==> src/rtl/microwave_timer.sv <==
// Microwave cook-time countdown in M:SS BCD: digits shift in from the right, then count down per tick.
// Optional one-cycle completion pulse on `done` when built with TIMER_DONE_PULSE_EN.
module microwave_timer #(
    parameter int unsigned TICK_DIV = 1
) (
    input  logic       clock,
    input  logic       clearn,
    input  logic [3:0] data,
    input  logic       loadn,
    input  logic       enable,
    output logic [3:0] sec_ones,
    output logic [3:0] sec_tens,
    output logic [3:0] min,
    output logic       zero
`ifdef TIMER_DONE_PULSE_EN
    ,
    output logic       done
`endif
);

    localparam int unsigned PW = (TICK_DIV > 1) ? $clog2(TICK_DIV) : 1;
    localparam logic [PW-1:0] PRE_LAST = PW'(TICK_DIV - 1);

    logic [3:0]    ones_q, ones_d;
    logic [3:0]    tens_q, tens_d;
    logic [3:0]    min_q, min_d;
    logic [PW-1:0] pre_q, pre_d;
    logic          load;
    logic          tick;
    logic          is_zero;
    logic          at_one;

    assign is_zero = (min_q == 4'd0) && (tens_q == 4'd0) && (ones_q == 4'd0);
    assign at_one  = (min_q == 4'd0) && (tens_q == 4'd0) && (ones_q == 4'd1);
    assign load    = !loadn && !enable && (data <= 4'd9);
    assign tick    = enable && (pre_q == PRE_LAST);

    always_comb begin
        ones_d = ones_q;
        tens_d = tens_q;
        min_d  = min_q;
        pre_d  = pre_q;
        if (load) begin
            min_d  = tens_q;
            tens_d = (ones_q > 4'd5) ? 4'd5 : ones_q;
            ones_d = data;
            pre_d  = '0;
        end else if (enable) begin
            pre_d = tick ? '0 : pre_q + PW'(1);
            // Seconds borrow ripples into tens (modulo 6) and then minutes.
            if (tick && !is_zero) begin
                if (ones_q == 4'd0) begin
                    ones_d = 4'd9;
                    if (tens_q == 4'd0) begin
                        tens_d = 4'd5;
                        min_d  = min_q - 4'd1;
                    end else begin
                        tens_d = tens_q - 4'd1;
                    end
                end else begin
                    ones_d = ones_q - 4'd1;
                end
            end
        end
    end

    always_ff @(posedge clock or negedge clearn) begin
        if (!clearn) begin
            ones_q <= '0;
            tens_q <= '0;
            min_q  <= '0;
            pre_q  <= '0;
        end else begin
            ones_q <= ones_d;
            tens_q <= tens_d;
            min_q  <= min_d;
            pre_q  <= pre_d;
        end
    end

`ifdef TIMER_DONE_PULSE_EN
    logic done_q, done_d;

    // Set by the same edge that takes 0:01 to 0:00, so it is high only while 0:00 is first shown.
    assign done_d = tick && at_one;

    always_ff @(posedge clock or negedge clearn) begin
        if (!clearn) begin
            done_q <= 1'b0;
        end else begin
            done_q <= done_d;
        end
    end

    assign done = done_q;
`else
    logic unused_at_one;
    assign unused_at_one = at_one;
`endif

    assign sec_ones = ones_q;
    assign sec_tens = tens_q;
    assign min      = min_q;
    assign zero     = is_zero;

endmodule

==> config.mk <==
export PLATFORM = asap7
export DESIGN_NAME = microwave_timer
export DESIGN_NICKNAME = d
export VERILOG_FILES = /design/src/rtl/microwave_timer.sv
export SDC_FILE = /design/constraint.sdc
export NUM_CORES = 1
export LEC_CHECK = 0
export BUFFER_PORTS_ARGS = -buffer_cell BUFx2_ASAP7_75t_R
export CORE_MARGIN = 1.2
export CORE_UTILIZATION = 46
export CORNER = BC
export CTS_BUF_LIST = BUFx8_ASAP7_75t_R BUFx16f_ASAP7_75t_R
export CTS_CLUSTER_SIZE = 10
export DETAILED_ROUTE_END_ITERATION = 12
export PLACE_DENSITY = 0.72
export SYNTH_ARGS = -nofsm -noshare
export SYNTH_HDL_FRONTEND = slang
export SYNTH_SLANG_ARGS = --single-unit
==> constraint.sdc <==
# times in ps, capacitances in fF
create_clock -name clock -period 190 [get_ports clock]
set_clock_uncertainty 15 [all_clocks]
set_input_delay 19 -clock clock [delete_from_list [all_inputs] [get_ports clock]]
set_output_delay 19 -clock clock [all_outputs]
set_load 0.5 [all_outputs]
==> asap7_excerpts/config.mk <==
# Some lines of asap7/config.mk
# A value set with ?= is a default, which the design's own settings replace.
export DONT_USE_CELLS          = *x1p*_ASAP7* *xp*_ASAP7*
export DONT_USE_CELLS          += SDF* ICG*
export IO_PLACER_H             ?= M4
export IO_PLACER_V             ?= M5
export PLACE_DENSITY ?= 0.60
export MIN_ROUTING_LAYER       ?= M2
export MIN_CLK_ROUTING_LAYER   ?= M4
export MAX_ROUTING_LAYER       ?= M7
==> asap7_excerpts/tech.lef <==
# Some lines of asap7/lef/asap7_tech_1x_201209.lef
LAYER M1
  TYPE ROUTING ;
  DIRECTION VERTICAL ;
  PITCH 0.036 ;
  WIDTH 0.018 ;
END M1
LAYER M2
  TYPE ROUTING ;
  DIRECTION HORIZONTAL ;
  WIDTH 0.018 ;
  PITCH 0.045 0.036 ;
END M2
LAYER M3
  TYPE ROUTING ;
  DIRECTION VERTICAL ;
  PITCH 0.036 ;
  WIDTH 0.018 ;
END M3
LAYER M4
  TYPE ROUTING ;
  DIRECTION HORIZONTAL ;
  PITCH 0.048 ;
  WIDTH 0.024 ;
END M4
LAYER M5
  TYPE ROUTING ;
  DIRECTION VERTICAL ;
  PITCH 0.048 ;
  WIDTH 0.024 ;
END M5
LAYER M6
  TYPE ROUTING ;
  DIRECTION HORIZONTAL ;
  PITCH 0.064 ;
  WIDTH 0.032 ;
END M6
LAYER M7
  TYPE ROUTING ;
  DIRECTION VERTICAL ;
  PITCH 0.064 ;
  WIDTH 0.032 ;
  TYPE ROUTING ;
  DIRECTION VERTICAL ;
END M7
# Some lines of asap7/lef/asap7sc7p5t_28_R_1x_220121a.lef
SITE asap7sc7p5t
  CLASS CORE ;
  SIZE 0.054 BY 0.270 ;
END asap7sc7p5t
==> asap7_excerpts/setRC.tcl <==
# Some lines of asap7/setRC.tcl
# kohm/um and fF/um, for estimates until the routed wires are extracted.
set_layer_rc -layer M2 -resistance 4.62311E-02 -capacitance 1.84542E-01
set_layer_rc -layer M3 -resistance 3.63251E-02 -capacitance 1.53955E-01
set_layer_rc -layer M4 -resistance 2.03083E-02 -capacitance 1.89434E-01
set_layer_rc -layer M5 -resistance 1.93005E-02 -capacitance 1.71593E-01
set_layer_rc -layer M6 -resistance 1.18619E-02 -capacitance 1.76146E-01
set_layer_rc -layer M7 -resistance 1.25311E-02 -capacitance 1.47030E-01
set_wire_rc -signal -resistance 3.23151E-02 -capacitance 1.73323E-01
set_wire_rc -clock -resistance 5.13971E-02 -capacitance 1.44549E-01
==> asap7_excerpts/cells.lib <==
/* Excerpt of the cell library that the flow read, with its values unchanged. It holds, for a
   selection of cell families, the type with the most instances after synthesis of run 1. It also
   covers part of the worst setup path after synthesis of run 1. Delay tables are given for some
   arcs of that path, cut to the rows and columns near its slews and loads. All files have the units
   and conditions of the first. Everything else is left out. */
/* asap7/lib/NLDM/asap7sc7p5t_INVBUF_RVT_FF_nldm_220122.lib.gz */
library (asap7sc7p5t_INVBUF_RVT_FF_nldm_211120) {
  delay_model : table_lookup;
  capacitive_load_unit (1,ff);
  leakage_power_unit : "1pW";
  time_unit : "1ps";
  voltage_unit : "1V";
  nom_temperature : 0;
  nom_voltage : 0.77;
  operating_conditions (PVT_0P77V_0C) {
    process : 1;
    temperature : 0;
    voltage : 0.77;
  }
  lu_table_template (delay_template_7x7_x1) {
    variable_1 : input_net_transition;
    variable_2 : total_output_net_capacitance;
  }
  cell (BUFx6f_ASAP7_75t_R) {
    area : 0.1458;
    pin (Y) {
      direction : output;
      function : "A";
      timing () {
        related_pin : "A";
        timing_sense : positive_unate;
        timing_type : combinational;
        cell_rise (delay_template_7x7_x1) {
          index_1 ("5, 10, 20, 40");
          index_2 ("2.88, 5.76, 11.52");
          values ( \
            "11.1796, 12.8783, 15.8158", \
            "12.7552, 14.4453, 17.3573", \
            "15.2904, 17.0001, 19.9247", \
            "18.7636, 20.5212, 23.5191" \
          );
        }
      }
    }
    pin (A) {
      direction : input;
      capacitance : 1.33316;
    }
  }
  cell (INVx1_ASAP7_75t_R) {
    area : 0.04374;
    leakage_power () {
      value : 32.6162;
    }
    pin (Y) {
      direction : output;
      function : "!A";
    }
    pin (A) {
      direction : input;
      capacitance : 0.683716;
    }
  }
}
/* asap7/lib/NLDM/asap7sc7p5t_OA_RVT_FF_nldm_211120.lib.gz */
library (asap7sc7p5t_OA_RVT_FF_nldm_211120) {
  lu_table_template (delay_template_7x7_x1) {
    variable_1 : input_net_transition;
    variable_2 : total_output_net_capacitance;
  }
  cell (OA211x2_ASAP7_75t_R) {
    area : 0.11664;
    leakage_power () {
      value : 109.87;
    }
    pin (Y) {
      direction : output;
      function : "(A1 * B * C) + (A2 * B * C)";
    }
    pin (A1) {
      direction : input;
      capacitance : 0.541166;
    }
    pin (A2) {
      direction : input;
      capacitance : 0.570419;
    }
    pin (B) {
      direction : input;
      capacitance : 0.437017;
    }
    pin (C) {
      direction : input;
      capacitance : 0.447261;
    }
  }
  cell (OA31x2_ASAP7_75t_R) {
    area : 0.2187;
    pin (Y) {
      direction : output;
      function : "(A1 * B1) + (A2 * B1) + (A3 * B1)";
      timing () {
        related_pin : "A2";
        timing_sense : positive_unate;
        timing_type : combinational;
        cell_rise (delay_template_7x7_x1) {
          index_1 ("5, 10");
          index_2 ("1.44, 2.88");
          values ( \
            "19.4808, 22.2113", \
            "20.7572, 23.5001" \
          );
        }
      }
    }
    pin (A1) {
      direction : input;
      capacitance : 0.976859;
    }
    pin (A2) {
      direction : input;
      capacitance : 0.981166;
    }
    pin (A3) {
      direction : input;
      capacitance : 1.15869;
    }
    pin (B1) {
      direction : input;
      capacitance : 0.556164;
    }
  }
}
/* asap7/lib/NLDM/asap7sc7p5t_SIMPLE_RVT_FF_nldm_211120.lib.gz */
library (asap7sc7p5t_SIMPLE_RVT_FF_nldm_250407) {
  lu_table_template (delay_template_7x7) {
    variable_1 : input_net_transition;
    variable_2 : total_output_net_capacitance;
  }
  cell (AND3x1_ASAP7_75t_R) {
    area : 0.08748;
    cell_leakage_power : 64.4823;
    leakage_power () {
      value : 64.4823;
    }
    pin (Y) {
      direction : output;
      function : "(A * B * C)";
    }
    pin (A) {
      direction : input;
      capacitance : 0.653322;
    }
    pin (B) {
      direction : input;
      capacitance : 0.612447;
    }
    pin (C) {
      direction : input;
      capacitance : 0.645417;
    }
  }
  cell (AND3x4_ASAP7_75t_R) {
    area : 0.20412;
    pin (Y) {
      direction : output;
      function : "(A * B * C)";
      timing () {
        related_pin : "A";
        timing_sense : positive_unate;
        timing_type : combinational;
        cell_rise (delay_template_7x7) {
          index_1 ("10, 20");
          index_2 ("2.88, 5.76");
          values ( \
            "20.2761, 23.2272", \
            "23.0439, 25.983" \
          );
        }
      }
    }
    pin (A) {
      direction : input;
      capacitance : 1.08526;
    }
    pin (B) {
      direction : input;
      capacitance : 1.04071;
    }
    pin (C) {
      direction : input;
      capacitance : 1.07619;
    }
  }
  cell (AND4x2_ASAP7_75t_R) {
    area : 0.11664;
    pin (Y) {
      direction : output;
      function : "(A * B * C * D)";
      timing () {
        related_pin : "C";
        timing_sense : positive_unate;
        timing_type : combinational;
        cell_rise (delay_template_7x7) {
          index_1 ("10, 20, 40");
          index_2 ("1.44, 2.88, 5.76, 11.52");
          values ( \
            "26.7633, 30.035, 35.3594, 44.3391", \
            "28.2123, 31.4812, 36.802, 45.783", \
            "30.7819, 34.1187, 39.4937, 48.5091" \
          );
        }
      }
    }
    pin (A) {
      direction : input;
      capacitance : 0.656848;
    }
    pin (B) {
      direction : input;
      capacitance : 0.613642;
    }
    pin (C) {
      direction : input;
      capacitance : 0.611367;
    }
    pin (D) {
      direction : input;
      capacitance : 0.629098;
    }
  }
}
/* asap7/lib/NLDM/asap7sc7p5t_SEQ_RVT_FF_nldm_220123.lib */
library (asap7sc7p5t_SEQ_RVT_FF_nldm_220123) {
  lu_table_template (delay_template_7x7) {
    variable_1 : input_net_transition;
    variable_2 : total_output_net_capacitance;
  }
  cell (DFFASRHQNx1_ASAP7_75t_R) {
    area : 0.37908;
    leakage_power () {
      value : 190.671;
    }
    pin (QN) {
      direction : output;
      function : "IQN";
      timing () {
        related_pin : "CLK";
        timing_sense : non_unate;
        timing_type : rising_edge;
        cell_rise (delay_template_7x7) {
          index_1 ("5, 10");
          index_2 ("0.72, 1.44, 2.88");
          values ( \
            "36.9439, 40.4758, 46.3054", \
            "38.459, 42.001, 47.8334" \
          );
        }
      }
    }
    pin (CLK) {
      direction : input;
      capacitance : 0.503152;
    }
    pin (D) {
      direction : input;
      capacitance : 0.623429;
    }
    pin (RESETN) {
      direction : input;
      capacitance : 0.802909;
    }
    pin (SETN) {
      direction : input;
      capacitance : 1.16446;
    }
    ff (IQN,IQNN) {
      clear : "!SETN";
      clocked_on : "CLK";
      next_state : "!D";
      preset : "!RESETN";
    }
  }
}
[Yosys cells after proc, flatten, opt, wreduce, memory -nomap -nowiden]
Index checks and enable logic that the tools add are counted.
Operators by class
  $add $sub $neg: 4
  magnitude comparators: 2
  multiplexer cells: 18
  bitwise logic cells: 1
  reduce and logical (&&, ||, !) cells: 19
Operators with widths (count)
  2-to-1 mux 4 bit: 15
  zero test 4 bit: 3
  subtractor 4 x 1 -> 4 bit (second input constant): 3
  nonzero test 2 bit: 4
  logical AND 1 bit: 6
  > comparator 4 x 3 -> 1 bit (second input constant): 1
  less-or-equal comparator 4 bit (second input constant): 1
  AND reduction 4 bit: 1
  zero test 1 bit: 3
  2-to-1 mux 1 bit: 3
  AND reduction 3 bit: 1
  AND reduction 2 bit: 1
  adder 1 bit (second input constant): 1
  NOT 1 bit: 1
Word-level totals
  register bits: 13
  input port bits: 8
  output and inout bits: 13
  word-level logic and storage cells: 48

[Longest topological paths before layout]
Gate-level depths: netlist of run 1.
  depth after elaboration: 8
  depth in mapped cells: 6
  gate-level depth less buffers: 4

[Least setup slack after synthesis of run 1]
OpenSTA, ideal clock, no wires.
  kind: register -> register
  start point: register ones_q[1] (netlist: sec_ones[1])
  end point: register tens_q[1] (netlist: sec_tens[1])
  library setup time: 14.8 ps
  arrival: 157.7 ps
  required time: 160.2 ps
  path slack: 2.5 ps
  cell stages (with the launch flop): 7
  buffers on the path: 2
  period minus slack after synthesis: 187.5 ps
  path through: DFFASRHQNx1 -> BUFx6f -> AND4x2 -> AND3x4 -> BUFx6f -> OA31x2 -> OA31x2
On the way
  cells in the longest elaborated chain, start to end: 6
  elaborated cells between the ends (all ways): 10
  classes of those cells: order compare (1); mux (2); reduce/logical (7)
Ends and longest elaborated chain
  start: declaration: RTL line 24  | logic [3:0] ones_q, ones_d;
  start signal: assignment: RTL line 74  | ones_q <= ones_d;
  zero test 4 bit: RTL line 33  | assign is_zero = (min_q == 4'd0) && (tens_q == 4'd0) && (ones_q == 4'd0);
  logical AND 1 bit: RTL line 33
  net zero: RTL line 14  | output logic zero
  zero test 1 bit: RTL line 51  | if (tick && !is_zero) begin
  logical AND 1 bit: RTL line 51
  nonzero test 2 bit (no source line)
  AND reduction 3 bit (no source line)
  end signal: assignment: RTL line 75  | tens_q <= tens_d;
  end: declaration: RTL line 25  | logic [3:0] tens_q, tens_d;
The timed path passes the listed nets, and every way through them passes these cells.
A chain may end at the register's enable or synchronous reset.

[Worst setup path after layout of run 1]
  start point: register ones_q[0] (netlist: sec_ones[0])
  end point: output port zero
On the way
  cells in the longest elaborated chain, start to end: 2
Ends and longest elaborated chain (RTL line)
  zero test 4 bit: 33
  logical AND 1 bit: 33
  end: declaration: 14
Every way passes these cells.

[Cells and area after synthesis of run 1, for the excerpt's cell types]
Instances and area
  INVx1: count 18, total area 0.787 µm²
  DFFASRHQNx1: count 13, total area 4.928 µm²
  AND3x1: count 7, total area 0.612 µm²
  OA211x2: count 6, total area 0.700 µm²
  AND4x2: count 3, total area 0.350 µm²
  OA31x2: count 2, total area 0.437 µm²
  BUFx6f: count 2, total area 0.292 µm²
  AND3x4: count 1, total area 0.204 µm²
  types not in the excerpt (20): count 45, total area 5.234 µm²
  all cells: count 97, total area 13.545 µm²

[Slew, load and delay along the worst setup path after synthesis of run 1]
OpenSTA, ideal clock, no wires.
Launch
  kind: register -> register
  launch clock arrival: 0.0 ps
Arcs
  DFFASRHQNx1: pins CLK->QN, edges rise->rise, input transition 0.0 ps, output load 1.33 fF, arc delay 38.4 ps
  BUFx6f: pins A->Y, edges rise->rise, input transition 17.7 ps, output load 6.61 fF, arc delay 16.8 ps
  AND4x2: pins C->Y, edges rise->rise, input transition 10.2 ps, output load 3.38 fF, arc delay 31.0 ps
  AND3x4: pins A->Y, edges rise->rise, input transition 18.4 ps, output load 1.33 fF, arc delay 21.0 ps
  BUFx6f: pins A->Y, edges rise->rise, input transition 8.1 ps, output load 3.58 fF, arc delay 12.6 ps
  OA31x2: pins A2->Y, edges rise->rise, input transition 7.0 ps, output load 0.97 fF, arc delay 19.1 ps
  OA31x2: pins A2->Y, edges rise->rise, input transition 8.5 ps, output load 0.62 fF, arc delay 18.8 ps
End of the path
  arrival: 157.7 ps
  required time: 160.2 ps
  path slack: 2.5 ps

==> run metrics, run 1 <==
number of buffers created by CTS 3; clock share of power 21.1%; Clock Latency Late Sink 33 ps; CTS resizes 0; Initial Util 49.4%; DP Area 17.1 µm²; relative slew slack 80.1%; Reg2Reg Setup Slack 4 ps; final worst path period need 187 ps; status finished, final reports clean; Total Nets Final 164; critical path arrival 153 ps; post-placement cell count 174; P&R area growth vs syn 39.8%; global-route wire length before repair 485 µm; cell family with most CP delay simple AND/OR/NAND/NOR gates; number of cells on the critical path 3; fin crit share 98.5%; fmax 5.35 GHz; CTS Buffer Depth 2; Detailed Routing Iterations Pass 1 4; vias in the first global route 1089; Power Dens Cells 27400 mW/mm²; hpwl dp 234 µm; ant diodes 0; pre-CTS WS 13.5 ps; share of power burned in registers 28.5%; LEAKAGE 9.56 nW; RR Endpoint sec_tens[1]; Critical path buffers and inverters 1; Crit Path Class register to output pin; Slowest Stage Delay on Critical Path 48 ps; most frequent cells in the layout BUFx2, INVx1, BUFx3; drt drc 0; count of max-cap constraint violations 0; clk sink count 13; crit-path cells AND4x2 -> AND3x4 -> BUFx2; DIE WIDTH 7.83 µm; Hold Crit Depth 3; setup ws final 2.92 ps; die area 61.2 µm²; Sw Ratio 34.8%; Final Hold Vio Count 0; Mapped Avg Cell Area 0.140 µm²; WL M3 140 µm; post-synthesis cell type count 28; Sum Neg Setup Slack 0 ps; final wirelength 297 µm; critical path launch point type register; DR WL M4 31 µm; maximum VDD drop 13.5 mV; Synthesis Warnings 1; main flop type after synthesis DFFASRHQNx1; Required @ worst endpoint 156 ps; WHS 1.74 ps; IO buf count 20; num ports 21; CTS tree done; r2r startpoint sec_ones[0]; Worst Path Max Fanout 4; fin area 18.9 µm²; Pint 338 µW; RD Place Congestion 0.498; most common cell after layout, fill and taps aside BUFx2; count of final setup violators 0; Worst R2R Path Depth 5; WL per Instance 1.54 µm; H-tree Lvls 1; sequential area share after synthesis 36.4%; clk slew on worst S/H paths 10 ps; share of power burned in combinational logic 50.4%; Synth Instances 97; # rows 19; ratio of cells with drive above 1 in the final layout 47.1%; Core Region 27.4 µm²; gr ovfl total 0; CP Capture Point zero; pin count of the biggest net entering global routing 14; flops & latches, synth 13; 1st-iter DRT viols 51; slowest CP cell DFFASRHQNx1; Slew @ Worst Pin 63.8 ps; fin. max-slew vios 0; crit path launch sec_ones[0]; Min-Delay Path Class input port to register; FFs w/ async S/R, synth 100%; Vias 1147; Synth Cell Area 13.5 µm²; Via density 5.94; GR Util All Layers 6.31%; fin cells 193; Critical Path End Type output pin; root buffer cell BUFx8; post-route antenna net violation count 0; switching pwr 181 µW; M2 WL 109 µm; Die Ht 7.83 µm
worst register-to-register path, delay by kind of cell (launching register included):
family                 cells  stage delay, ps
AND/OR/NAND/NOR            2              58
buffers and inverters      1              13
AO/OA/AOI/OAI              2              38
flip-flops                 1              48
what timing repair did:
item | CTS | global route
setup endpoints to repair | 1 | 1
endpoints found under the hold margin | 18 | 0
setup buffers | 2 | 3
pin swaps | 0 | 3
hold buffers | 10 | 0
power groups by stage:
stage	Clock [mW]	Sequential, mW	Combinational (mW)
6_report	0.110	0.148	0.262
5_1_grt	0.115	0.150	0.276
4_1_cts	0.111	0.148	0.257
3_5_place_dp	0	0.150	0.247
3_3_place_gp	0	0.149	0.246
2_1_floorplan	0	0.165	0.147
logic make-up (layout without fill, tap and decap cells):
| family | after synthesis | after routing | synth area share [%] |
|---|---|---|---|
| simple gates | 33 | 33 | 24.4 |
| compound gates | 29 | 29 | 30.4 |
| buf+inv | 21 | 67 | 8.50 |
| flops | 13 | 13 | 36.4 |
| other cells | 1 | 13 | 0.323 |
cells in the mapped netlist (2+ instances only):
library cell  number  area share (%)
BUFx6f             2             2.2
AO31x2             3             5.2
OR3x1              3             1.9
OA31x2             2             3.2
OA21x2             4             3.0
NAND2x1            6             3.9
AO21x1             2             1.3
AND4x1             2             1.5
AND3x1             7             4.5
AND4x2             3             2.6
OAI21x1            4             3.4
INVx1             18             5.8
OA211x2            6             5.2
AND2x2             5             3.2
DFFASRHQNx1       13              36
AO32x1             2             1.7
NOR2x1             2             1.3
AOI211x1           3             3.9
worst min path at each step:
stage | from | end | slack, ps
3_3_place_gp | clearn | min[2] | 8
2_1_floorplan | clearn | min[0] | -13
6_report | data[1] | sec_ones[1] | 2
4_1_cts | data[2] | sec_ones[2] | 1
3_5_place_dp | clearn | min[2] | 8
5_1_grt | data[2] | sec_ones[2] | 2
final cells by class:
type / instances / area (µm²)
fillers: 155 / 8.49
multi-input cells: 62 / 7.42
flip-flops and latches: 13 / 4.93
repair buffers: 45 / 3.56
well taps: 38 / 1.11
inverters: 18 / 0.787
tie cells: 13 / 0.569
clock buffers: 3 / 0.525
clock inverters: 1 / 0.0437
sequential cells by signal, indices dropped and copies added, names as in the netlist:
register / cells
min: 4
pre_q: 1
sec_ones: 4
sec_tens: 4
per-layer routing:
| metal | global-route usage, % | up-vias | share of wire [%] |
|---|---|---|---|
| M7 | 0 | - | 0 |
| M6 | 0 | 0 | 0 |
| M5 | 2.33 | 0 | 5.4 |
| M4 | 2.07 | 15 | 10 |
| M3 | 12.1 | 85 | 47 |
| M2 | 14.4 | 596 | 37 |
| M1 | - | 451 | - |
through the flow:
stage / total power [mW] / utilization, %
global route: 0.540 / 69.1
global placement: 0.395 / 62.5
detailed placement: 0.397 / 62.5
finish: 0.519 / 69.1
floorplan: 0.312 / -
CTS: 0.516 / 67.9
Power figures use the tool's default switching activity.
==> inputs of run 2 (changes only) <==
--- a/config.mk
+++ b/config.mk
@@ -12,7 +12,7 @@
 export CTS_BUF_LIST = BUFx8_ASAP7_75t_R BUFx16f_ASAP7_75t_R
 export CTS_CLUSTER_SIZE = 10
 export DETAILED_ROUTE_END_ITERATION = 12
-export PLACE_DENSITY = 0.72
+export PLACE_DENSITY = 0.7
 export SYNTH_ARGS = -nofsm -noshare
 export SYNTH_HDL_FRONTEND = slang
 export SYNTH_SLANG_ARGS = --single-unit
==> constraint.sdc (replaced) <==
# times in ps, capacitances in fF
create_clock -name clock -period 220 [get_ports clock]
set_clock_uncertainty 15 [all_clocks]
set_input_delay 22 -clock clock [delete_from_list [all_inputs] [get_ports clock]]
set_output_delay 22 -clock clock [all_outputs]
set_load 0.5 [all_outputs]
==> run metrics, run 2 (synthesis gave the netlist of run 1 again) <==
Detailed Routing Iterations Pass 1 3 (was 4); GR Util M4 2.00% (was 2.07%); H-tree Lvls 1 (unchanged); Slowest Stage Delay on Critical Path 62 ps (was 48 ps); clk sink count 13 (unchanged); drt drc 0 (unchanged); Min-Delay Path Class input port to asynchronous set/reset pin (was input port to register); P&R area growth vs syn 30.6% (was 39.8%); post-route antenna net violation count 0 (unchanged); Reg area 4.93 µm² (unchanged); status finished, final reports clean (unchanged); Vias 1077 (was 1147); Pint 268 µW (was 338 µW); num ports 21 (unchanged); switching pwr 152 µW (was 181 µW); DIE WIDTH 7.83 µm (unchanged); vias in the first global route 1021 (was 1089); pin count of the biggest net entering global routing 14 (unchanged); share of power burned in combinational logic 43.7% (was 50.4%); Core Region 27.4 µm² (unchanged); global-route wire length before repair 459 µm (was 485 µm); GR Util All Layers 6.04% (was 6.31%); Total Nets Final 150 (was 164); number of buffers created by CTS 3 (unchanged); Die Ht 7.83 µm (unchanged); CTS tree done (unchanged); relative slew slack 80.4% (was 80.1%); count of max-cap constraint violations 0 (unchanged); post-placement cell count 167 (was 174); Required @ worst endpoint 183 ps (was 156 ps); Final Hold Vio Count 0 (unchanged); maximum VDD drop 8.81 mV (was 13.5 mV); RSZ-0062 raised after global routing false; # rows 19 (unchanged); CTS Buffer Depth 2 (unchanged); Via density 6.02 (was 5.94); IO buf count 20 (unchanged); Crit Path Class register to output pin (unchanged); die area 61.2 µm² (unchanged); 1st-iter DRT viols 15 (was 51); final wirelength 284 µm (was 297 µm); RD Place Congestion 0.486 (was 0.498); fin. max-slew vios 0 (unchanged); grt M2 use 13.7% (was 14.4%); slowest CP cell DFFASRHQNx1 (unchanged); fmax 4.76 GHz; Power Dens Cells 23700 mW/mm² (was 27400 mW/mm²); critical path arrival 173 ps (was 153 ps); Worst Path Max Fanout 8 (was 4); cell family with most CP delay simple AND/OR/NAND/NOR gates (unchanged); Initial Util 49.4% (unchanged); busiest grt layer M2 (unchanged); ratio of cells with drive above 1 in the final layout 41.8% (was 47.1%); Critical path buffers and inverters 1 (unchanged); Multi-input gate area 7.42 µm² (unchanged); LEAKAGE 8.49 nW (was 9.56 nW); WL per Instance 1.59 µm (was 1.54 µm); M3 Use GR 11.2% (was 12.1%); Sum Neg Setup Slack 0 ps (unchanged); Critical Path End Type output pin (unchanged); clk slew on worst S/H paths 10 ps (about the same); Clock Latency Late Sink 33 ps (about the same); crit-path cells AND4x2 -> AND3x4 -> BUFx2 (unchanged); Fillers 153 (was 155); Slew @ Worst Pin 62.7 ps (was 63.8 ps); CTS resizes 0 (unchanged); most frequent cells in the layout BUFx2, INVx1, DFFASRHQNx1, TIEHIx1, AND3x1 (was BUFx2, INVx1, BUFx3); most common cell after layout, fill and taps aside BUFx2 (unchanged); count of final setup violators 0 (unchanged); final worst path period need 210 ps; Sw Ratio 36.2% (was 34.8%); gr ovfl total 0 (unchanged); ant diodes 0 (unchanged); fin crit share 95.5%; root buffer cell BUFx8 (unchanged); fin cells 179 (was 193); critical path launch point type register (unchanged); share of power burned in registers 33.7% (was 28.5%); clock share of power 22.6% (was 21.1%); hpwl dp 223 µm (was 234 µm)
## run 2: worst reg2reg max path, stage delays in order (launching register included)
cell,delay [ps]
DFFASRHQNx1,62
AND4x2,39
NAND2x1,20
OR5x1,38
AO31x2,16
## run 2: through the flow
step	cell area [µm²]	hold WS (ps)	power, mW	utilization, %	setup slack, ps
2_1_floorplan	14.1	-9.90	0.269	-	32.5
3_3_place_gp	16.5	11.2	0.321	60.3	31.3
3_5_place_dp	16.5	11.3	0.322	60.3	29.5
4_1_cts	17.7	1.19	0.422	64.5	11.4
5_1_grt	17.7	1.66	0.436	64.5	8.00
6_report	17.7	0.213	0.420	64.5	9.89
## run 2: final timing paths
path | start | end | slack [ps] | cells after the start
worst max-delay path | sec_ones[1] | zero | 10 | 3
worst min-delay path | clearn | sec_tens[1] | 0.2 | 3
worst max register to register | sec_ones[1] | sec_tens[2] | 27 | 4
worst min register to register | pre_q | pre_q | 27 | 1
max in group asynchronous | clearn | sec_ones[0] | 180 | 3
min in group clock | data[0] | sec_ones[0] | 3 | 4
## run 2: power by group through the flow
| stage | sequential, mW | clock, mW | combinational (mW) |
|---|---|---|---|
| floorplan | 0.143 | 0 | 0.127 |
| global placement | 0.142 | 0 | 0.179 |
| detailed placement | 0.142 | 0 | 0.180 |
| CTS | 0.141 | 0.0966 | 0.184 |
| global route | 0.143 | 0.0991 | 0.194 |
| finish | 0.141 | 0.0948 | 0.183 |
## run 2: layer usage
metal / routed length, µm / vias up
M1: - / 423
M2: 113 / 578
M3: 131 / 61
M4: 22 / 15
M5: 17 / 0
M6: 0 / 0
M7: 0 / -
## run 2: cell type report
type                            instances  share of cell area (%)
Tap cell                               38                    6.27
Sequential cell                        13                    27.9
Tie cell                               13                    3.22
Multi-Input combinational cell         62                    42.0
Clock inverter                          1                   0.247
Clock buffer                            3                    2.97
Inverter                               18                    4.45
Timing Repair Buffer                   31                    13.0
## run 2: what timing repair did
action / CTS / global route
hold buffers: 8 / 0
endpoints found under the hold margin: 18 / 0
setup buffers: 0 / 0
